### config.mk
export PLATFORM = ihp-sg13g2
export DESIGN_NAME = vector_execute_sequencer
export DESIGN_NICKNAME = d
export VERILOG_FILES = /design/src/rtl/vector_exec_pkg.sv /design/src/rtl/nz_flag_accumulator.sv /design/src/rtl/vector_execute_sequencer.sv
export SDC_FILE = /design/constraint.sdc
export NUM_CORES = 1
export LEC_CHECK = 0
export ABC_AREA = 0
export CELL_PAD_IN_SITES_DETAIL_PLACEMENT = 0
export CELL_PAD_IN_SITES_GLOBAL_PLACEMENT = 1
export CORE_MARGIN = 18
export CORE_UTILIZATION = 45
export DETAILED_ROUTE_END_ITERATION = 16
export DONT_BUFFER_PORTS = 1
export GPL_ROUTABILITY_DRIVEN = 0
export GPL_TIMING_DRIVEN = 0
export PLACE_DENSITY_LB_ADDON = 0.1
export SETUP_SLACK_MARGIN = 0.1
export SYNTH_ARGS = -nofsm -noshare
export SYNTH_HDL_FRONTEND = slang
export SYNTH_SLANG_ARGS = --single-unit
### constraint.sdc
create_clock -name clk -period 8.6 [get_ports clk]
set_clock_uncertainty 0.1 [all_clocks]
set_input_delay 0.86 -clock clk [delete_from_list [all_inputs] [get_ports clk]]
set_output_delay 0.86 -clock clk [all_outputs]
set_load 0.01 [all_outputs]
### src/rtl/vector_exec_pkg.sv
// Shared types and constants for the vector execute sequencer and its helpers.
package vector_exec_pkg;

   typedef enum logic [1:0] {
      IDLE = 2'd0,
      RUN  = 2'd1,
      DONE = 2'd2
   } seq_state_t;

   localparam int NZ_N = 0;
   localparam int NZ_Z = 1;

   localparam int OP_WIDTH_DEFAULT = 3;

   // Counter width for a pass count; a single-pass configuration still needs one bit.
   function automatic int pass_width(input int passes);
      return (passes > 1) ? $clog2(passes) : 1;
   endfunction

endpackage

### src/rtl/nz_flag_accumulator.sv
// Merges per-lane negative/zero flags over all passes of one vector operation.
module nz_flag_accumulator #(
   parameter int laneCount = 4
) (
   input  logic                 clk,
   input  logic                 reset,
   input  logic                 clear,
   input  logic                 enable,
   input  logic [laneCount-1:0] lane_neg,
   input  logic [laneCount-1:0] lane_zero,
   output logic                 neg_acc,
   output logic                 zero_acc
);

   logic neg_reg;
   logic zero_reg;

   // Clear seeds the identities of OR (negative) and AND (zero).
   always_ff @(posedge clk or posedge reset) begin
      if (reset) begin
         neg_reg  <= 1'b0;
         zero_reg <= 1'b1;
      end else if (clear) begin
         neg_reg  <= 1'b0;
         zero_reg <= 1'b1;
      end else if (enable) begin
         neg_reg  <= neg_reg | (|lane_neg);
         zero_reg <= zero_reg & (&lane_zero);
      end
   end

   assign neg_acc  = neg_reg;
   assign zero_acc = zero_reg;

endmodule

### src/rtl/vector_execute_sequencer.sv
// Runs a full-width vector operand pair through a narrower lane ALU array, one
// slice per cycle, assembles the result and commits merged NZ flags on hand-off.
module vector_execute_sequencer
   import vector_exec_pkg::*;
#(
   parameter int registerSize = 8,
   parameter int vectorSize   = 16,
   parameter int laneCount    = 4,
   parameter int opWidth      = OP_WIDTH_DEFAULT
) (
   input  logic                                    clk,
   input  logic                                    reset,
   input  logic                                    start_valid,
   output logic                                    start_ready,
   input  logic [opWidth-1:0]                      op,
   input  logic                                    overwriteFlags,
   input  logic [vectorSize-1:0][registerSize-1:0] vect1,
   input  logic [vectorSize-1:0][registerSize-1:0] vect2,
   output logic [opWidth-1:0]                      alu_op,
   output logic [laneCount-1:0][registerSize-1:0]  lane_a,
   output logic [laneCount-1:0][registerSize-1:0]  lane_b,
   input  logic [laneCount-1:0][registerSize-1:0]  lane_result,
   input  logic [laneCount-1:0]                    lane_neg,
   input  logic [laneCount-1:0]                    lane_zero,
   output logic                                    result_valid,
   input  logic                                    result_ready,
   output logic [vectorSize-1:0][registerSize-1:0] vect_out,
   output logic [1:0]                              NZ_flags,
   output logic                                    busy
);

   localparam int P  = vectorSize / laneCount;
   localparam int PW = pass_width(P);
   localparam logic [PW-1:0] LAST_PASS = PW'(P - 1);

   typedef logic [laneCount-1:0][registerSize-1:0] slice_t;

   seq_state_t state_reg;
   seq_state_t state_next;
   logic [PW-1:0] pass_reg;
   logic [PW-1:0] pass_next;

   logic [vectorSize-1:0][registerSize-1:0] vect1_reg;
   logic [vectorSize-1:0][registerSize-1:0] vect2_reg;
   logic [opWidth-1:0] op_reg;
   logic overwrite_reg;
   logic [1:0] nz_reg;

   slice_t out_slice_reg [P];
   slice_t a_slice [P];
   slice_t b_slice [P];

   logic accept;
   logic run_en;
   logic commit;
   logic neg_acc;
   logic zero_acc;

   always_ff @(posedge clk or posedge reset) begin
      if (reset) begin
         state_reg <= IDLE;
         pass_reg  <= '0;
      end else begin
         state_reg <= state_next;
         pass_reg  <= pass_next;
      end
   end

   // The pass counter parks on the last slice during DONE and is cleared on accept.
   always_comb begin
      state_next   = state_reg;
      pass_next    = pass_reg;
      accept       = 1'b0;
      run_en       = 1'b0;
      commit       = 1'b0;
      start_ready  = 1'b0;
      result_valid = 1'b0;
      busy         = 1'b1;
      unique case (state_reg)
         IDLE: begin
            start_ready = 1'b1;
            busy        = 1'b0;
            if (start_valid) begin
               accept     = 1'b1;
               pass_next  = '0;
               state_next = RUN;
            end
         end
         RUN: begin
            run_en = 1'b1;
            if (pass_reg == LAST_PASS) begin
               state_next = DONE;
            end else begin
               pass_next = pass_reg + PW'(1);
            end
         end
         DONE: begin
            result_valid = 1'b1;
            if (result_ready) begin
               commit     = 1'b1;
               state_next = IDLE;
            end
         end
         default: begin
            state_next = IDLE;
         end
      endcase
   end

   always_ff @(posedge clk or posedge reset) begin
      if (reset) begin
         vect1_reg     <= '0;
         vect2_reg     <= '0;
         op_reg        <= '0;
         overwrite_reg <= 1'b0;
      end else if (accept) begin
         vect1_reg     <= vect1;
         vect2_reg     <= vect2;
         op_reg        <= op;
         overwrite_reg <= overwriteFlags;
      end
   end

   for (genvar gi = 0; gi < P; gi++) begin : g_slice
      assign a_slice[gi] = vect1_reg[gi*laneCount +: laneCount];
      assign b_slice[gi] = vect2_reg[gi*laneCount +: laneCount];
      assign vect_out[gi*laneCount +: laneCount] = out_slice_reg[gi];
   end

   // Lane operands are forced to zero whenever no slice is in flight.
   always_comb begin
      lane_a = '0;
      lane_b = '0;
      alu_op = '0;
      if (run_en) begin
         lane_a = a_slice[pass_reg];
         lane_b = b_slice[pass_reg];
         alu_op = op_reg;
      end
   end

   always_ff @(posedge clk or posedge reset) begin
      if (reset) begin
         for (int s = 0; s < P; s++) begin
            out_slice_reg[s] <= '0;
         end
      end else if (run_en) begin
         out_slice_reg[pass_reg] <= lane_result;
      end
   end

   nz_flag_accumulator #(
      .laneCount(laneCount)
   ) u_nz_acc (
      .clk      (clk),
      .reset    (reset),
      .clear    (accept),
      .enable   (run_en),
      .lane_neg (lane_neg),
      .lane_zero(lane_zero),
      .neg_acc  (neg_acc),
      .zero_acc (zero_acc)
   );

   always_ff @(posedge clk or posedge reset) begin
      if (reset) begin
         nz_reg <= 2'b00;
      end else if (commit && overwrite_reg) begin
         nz_reg[NZ_N] <= neg_acc;
         nz_reg[NZ_Z] <= zero_acc;
      end
   end

   assign NZ_flags = nz_reg;

endmodule

==> results of run 1 <==
## layout make-up
cell class	instances	area, sq um	share of cell area, %
buffer	84	1702	4.745
clock buffer	65	2752	7.674
clock inverter	1	10.89	0.03035
inverter	4	21.77	0.06071
multi-input combinational	741	10880	30.34
sequential	396	19400	54.09
timing repair buffer	151	1096	3.056
## layer usage
metal / up-vias / part of all wire (%) / GRT usage [%]
Metal1: 5083 / - / -
Metal2: 4922 / 50 / 25.78
Metal3: 85 / 48 / 19.17
Metal4: 2 / 1.6 / 0
Metal5: - / 0.15 / 0
## final timing paths
kind                                    from                end  cells after the start
max                              pass_reg[0]         lane_b[23]                     10
min                        u_nz_acc.zero_acc  u_nz_acc.zero_acc                      2
max reg2reg                     state_reg[0]        b_slice[19]                     11
min reg2reg                u_nz_acc.zero_acc  u_nz_acc.zero_acc                      2
max in group asynchronous              reset       vect_out[35]                      6
min in group asynchronous              reset       b_slice[119]                      3
## report_power, final
| part | switching (uW) | internal (uW) | total, uW |
|---|---|---|---|
| clock network | 547 | 1020 | 1570 |
| logic | 935 | 1240 | 2180 |
| registers | 428 | 3770 | 4200 |
| total | 1910 | 6030 | 7940 |
## placed cells by master (no fill, tap or decap), types with 2 or more instances in the layout
master,n
nand3_1,3
nor2b_1,65
o21ai_1,70
and2_1,4
nand3b_1,2
buf_1,168
a21oi_1,64
nand2b_1,68
dfrbpq_1,396
mux2_2,4
buf_16,69
buf_4,17
buf_2,9
buf_8,37
mux2_1,450
inv_1,4
## kinds of logic after synthesis
family                 Yosys count
AO/OA/AOI/OAI                  134
flip-flops                     396
buffers and inverters           88
AND/OR/NAND/NOR                153
multiplexers                   454
## metrics by stage
stage | TNS (ps) | hold slack (ps)
floorplan | 0 | 169.7
global placement | -705140 | 189.7
detailed placement | 0 | 193.2
CTS | 0 | 202.2
global route | 0 | 221.3
finish | 0 | 198.2
## worst max-delay path: stages, from the launching register on
cell      delay [ps]
dfrbpq_1         210
buf_16            90
buf_1            160
buf_4            160
buf_1            200
buf_4            160
buf_1            280
buf_2            210
buf_1            240
a21oi_1          120
o21ai_1          300
==> results by group, run 1 <==
Status
  • Status: complete, no violations

Critical path
  • Crit path kind: register to primary output
  • Arr. time, crit path: 2490 ps
  • Crit path launch type: register
  • CP Data Required Time: 7640 ps
  • Reg2reg setup slack: 6050 ps
  • CP max FO: 8
  • CP Capture Type: primary output

CTS
  • Number of CTS-inserted buffers: 59
  • CTS max path bufs: 3
  • CTS sink cnt: 396
  • Setup Buffers After CTS: 0
  • Post-CTS Hold Fix Bufs: 0
  • CTS tree: done
  • CTS root buffer: buf_8
  • Max H-tree Level: 3
  • Worst skew pair latency: 350 ps
  • Clock-pin slew on the worst setup and hold paths: 30 ps
  • Cts repair resizes: 0

Die
  • # rows: 70
  • Core ar.: 70,490 sq um
  • Die area: 91,620 sq um
  • Die span in y: 302.7 um
  • Boundary Pins: 504
  • Tapcells: 0
  • Die Width: 302.7 um
  • Initial Utilization: 45.41%

Detailed routing
  • Drt pass-1 iters: 4
  • Vias per cell: 6.999
  • WL per Instance: 54.78 um
  • Starting DRT DRC Count: 388
  • DRC violations left: 0
  • Metal2 wire length: 39,480 um
  • Final ANT Viol Nets: 0
  • WL Metal3: 38,130 um
  • Final wirelength: 78,990 um
  • Metal4 wire length: 1254 um
  • Vias: 10,090

Synth
  • Top cells by count, synth: mux2_1, dfrbpq_1, o21ai_1
  • Simple-gate share of the synthesized area: 4.444%
  • Primary FF master, synth: dfrbpq_1
  • Sequential area share after synthesis: 60.61%
  • Mux contribution to synthesized area: 25.76%
  • Post-synth cell types: 27
  • Area leader, netlist: dfrbpq_1
  • Average size of a mapped cell: 26.13 sq um
  • Syn nets: 1,529
  • XOR/XNOR Fraction of Synth Area: 0%
  • Largest cells by area after synthesis: dfrbpq_1, mux2_1, buf_8
  • Post-synthesis register bit count: 396
  • Mapped cell area: 32,010 sq um
  • Top-count cell post-synth: mux2_1
  • Synth Instances: 1,225
  • Combinational family with the most area after synthesis: multiplexers
  • Area fraction in compound gates after synthesis: 3.798%
  • Post-synth top area share: 60.61%
  • Yosys synthesis warning count: 1

Cells and area
  • Antenna diodes: 0
  • Final std cell area, no fill: 35,870 sq um
  • Finished Layout Cells: 1,442
  • Share of cells above drive strength 1: 9.847%
  • NumNets Final: 1,741
  • Synth-to-layout area growth: 12.06%
  • Final Core Density: 50.88%
  • Fillers: 3,586

Pwr
  • Cell Pwr Density: 221.5 nW/um^2
  • Design Power: 7943 uW
  • Peak VDD IR: 0.002580 V
  • P_leak: 2.487 uW

Placed design
  • Setup WS pre-CTS: 5455 ps
  • Placed cell count: 1,376
  • I/O Buffers: 0
  • Cell Area, Placed: 33,100 sq um
  • Detail Placement HPWL: 64,570 um

Timing
  • Fmax: 0.2899 GHz
  • Pins over their fanout limit: 0
  • PnR worst setup slack: 5150 ps
  • Fin crit share: 40.12%
  • Final Hold Fails: 0
  • Worst slew pin tran: 433.2 ps
  • Slew HR: 82.72%
  • Final max-slew violation count: 0
  • Final setup violation count: 0
  • Shortest period the worst path allows: 3450 ps
  • Unrepaired setup endpoints after global routing: no

Run
  • MaxCap Viol Count: 0

GRT
  • Global-route wire length before repair: 109,100 um
  • Grt ovf: 0
  • Vias in the first global route: 11,180
  • Total GRT Usage: 11.08%
  • Initial antenna violation count: 0
  • Pin count of the biggest net entering global routing: 9

Min path
  • Worst Hold Class: register to register
(Power assumes the default switching activity.)
==> run 2: changes to the inputs <==
Clock period 8.6 ns to 2.86 ns, I/O delays scaled along.
==> results by group, run 2 (same netlist as run 1, synthesis figures left out) <==
Die
  • Die Width: 302.7 um
  • Tapcells: 0
  • Boundary Pins: 504
  • Core ar.: 70,490 sq um
  • # rows: 70
  • Die span in y: 302.7 um
  • Die area: 91,620 sq um
  • Initial Utilization: 45.41%

GRT
  • Grt ovf: 0
  • Pin count of the biggest net entering global routing: 9
  • Total GRT Usage: 11.38%
  • Initial antenna violation count: 0
  • Vias in the first global route: 12,610
  • Global-route wire length before repair: 114,200 um

Timing
  • Worst slew pin tran: 415.0 ps
  • Final Hold Fails: 0
  • Final max-slew violation count: 0
  • Slew HR: 83.45%
  • Shortest period the worst path allows: 2549 ps
  • Pins over their fanout limit: 0
  • Unrepaired setup endpoints after global routing: no
  • PnR worst setup slack: 311.0 ps
  • Final setup violation count: 0
  • Fmax: 0.3923 GHz
  • Fin crit share: 89.13%

Cells and area
  • Synth-to-layout area growth: 27.22%
  • Most frequent cells in the layout: mux2_1, dfrbpq_1, dlygate4sd3_1, buf_1, o21ai_1
  • Share of cells above drive strength 1: 8.636%
  • NumNets Final: 2,036
  • Commonest non-fill, non-tap cell in the layout: mux2_1
  • Finished Layout Cells: 1,737
  • Final Core Density: 57.77%
  • Antenna diodes: 0

CTS
  • CTS sink cnt: 396
  • CTS root buffer: buf_8
  • Setup Buffers After CTS: 0
  • Worst skew pair latency: 350 ps
  • Clock-pin slew on the worst setup and hold paths: 30 ps
  • CTS tree: done
  • Max H-tree Level: 3
  • CTS max path bufs: 3
  • Number of CTS-inserted buffers: 59

Pwr
  • Peak VDD IR: 0.008911 V
  • Cell Pwr Density: 595.0 nW/um^2
  • Design Power: 24,230 uW
  • P_leak: 2.283 uW

Detailed routing
  • Final wirelength: 81,830 um
  • Vias per cell: 6.560
  • Vias: 11,390
  • Starting DRT DRC Count: 517
  • Drt pass-1 iters: 4
  • Final ANT Viol Nets: 0
  • WL per Instance: 47.11 um
  • DRC violations left: 0

Placed design
  • Placed cell count: 1,374
  • I/O Buffers: 0
  • Setup WS pre-CTS: 226.6 ps
  • Detail Placement HPWL: 64,390 um

Status
  • Status: complete, no violations

Critical path
  • Arr. time, crit path: 2670 ps
  • CP max FO: 8
  • Crit path kind: register to register
  • CP Capture Type: register
  • Crit path launch type: register
  • CP Data Required Time: 2980 ps

Run
  • MaxCap Viol Count: 0

Min path
  • Worst Hold Class: input pin to register
[run 2: changes by cell type in the layout (fill, tap and decap cells not counted)]
cell	previous run	this run
buf_1	168	159
buf_2	9	16
dlygate4sd3_1	0	297
inv_1	4	3
inv_4	1	2
[run 2: layer usage]
metal / GRT usage (%) / wire length (um)
Metal4: 0.2729 / 1399
Metal5: 0 / 32
Metal2: 26.37 / 41630
Metal3: 19.53 / 38760
[run 2: cell type report]
class	instances	area, sq um
Inverter	4	27.22
Timing Repair Buffer	446	5944
Fill cell	3320	29770
Clock buffer	65	2752
Multi-Input combinational cell	741	10880
Buffer	84	1702
Clock inverter	1	10.89
Sequential cell	396	19400
[run 2: power breakdown]
| part | internal, uW | total (uW) | switching (uW) |
|---|---|---|---|
| Sequential | 11300 | 12600 | 1310 |
| Clock | 3060 | 4700 | 1640 |
| Combinational | 3960 | 6880 | 2920 |
[run 2: timing repair]
item,CTS,global route
hold buffers,289,8
pin swaps,2,2
resized for setup,5,2
endpoints found under the setup margin,32,5
hold endpoints to repair,391,8
[run 2: critical path: stages (launching register included)]
cell and delay (ps):
dfrbpq_1 210, buf_16 90, buf_1 170, nor2_2 160
nand2_2 70, buf_8 80, buf_1 320, buf_16 170
buf_1 310, buf_8 180, buf_1 320, mux2_1 250
[run 2: final timing paths]
check                                      start           endpoint  slack, ps  depth (start not counted)
worst min-delay path                lane_zero[2]  u_nz_acc.zero_acc         70                          2
worst min register to register  u_nz_acc.neg_acc   u_nz_acc.neg_acc        190                          2
worst max register to register      state_reg[0]        b_slice[19]        310                         11
worst max-delay path                state_reg[0]        b_slice[19]        310                         11
max in group asynchronous                  reset       vect_out[83]       1520                          6
min in group asynchronous                  reset        b_slice[75]        340                          3
[run 2: through the flow]
| step | TNS [ps] | instance area [sq um] | hold slack, ps |
|---|---|---|---|
| final | 0 | 40720 | 71.95 |
| after CTS | 0 | 40580 | -56.09 |
| after global placement | -71380 | 32010 | 186.4 |
| after detailed placement | 0 | 33090 | 186.3 |
| after global routing | 0 | 40720 | 37.63 |
| after floorplan | 0 | 32010 | 169.7 |
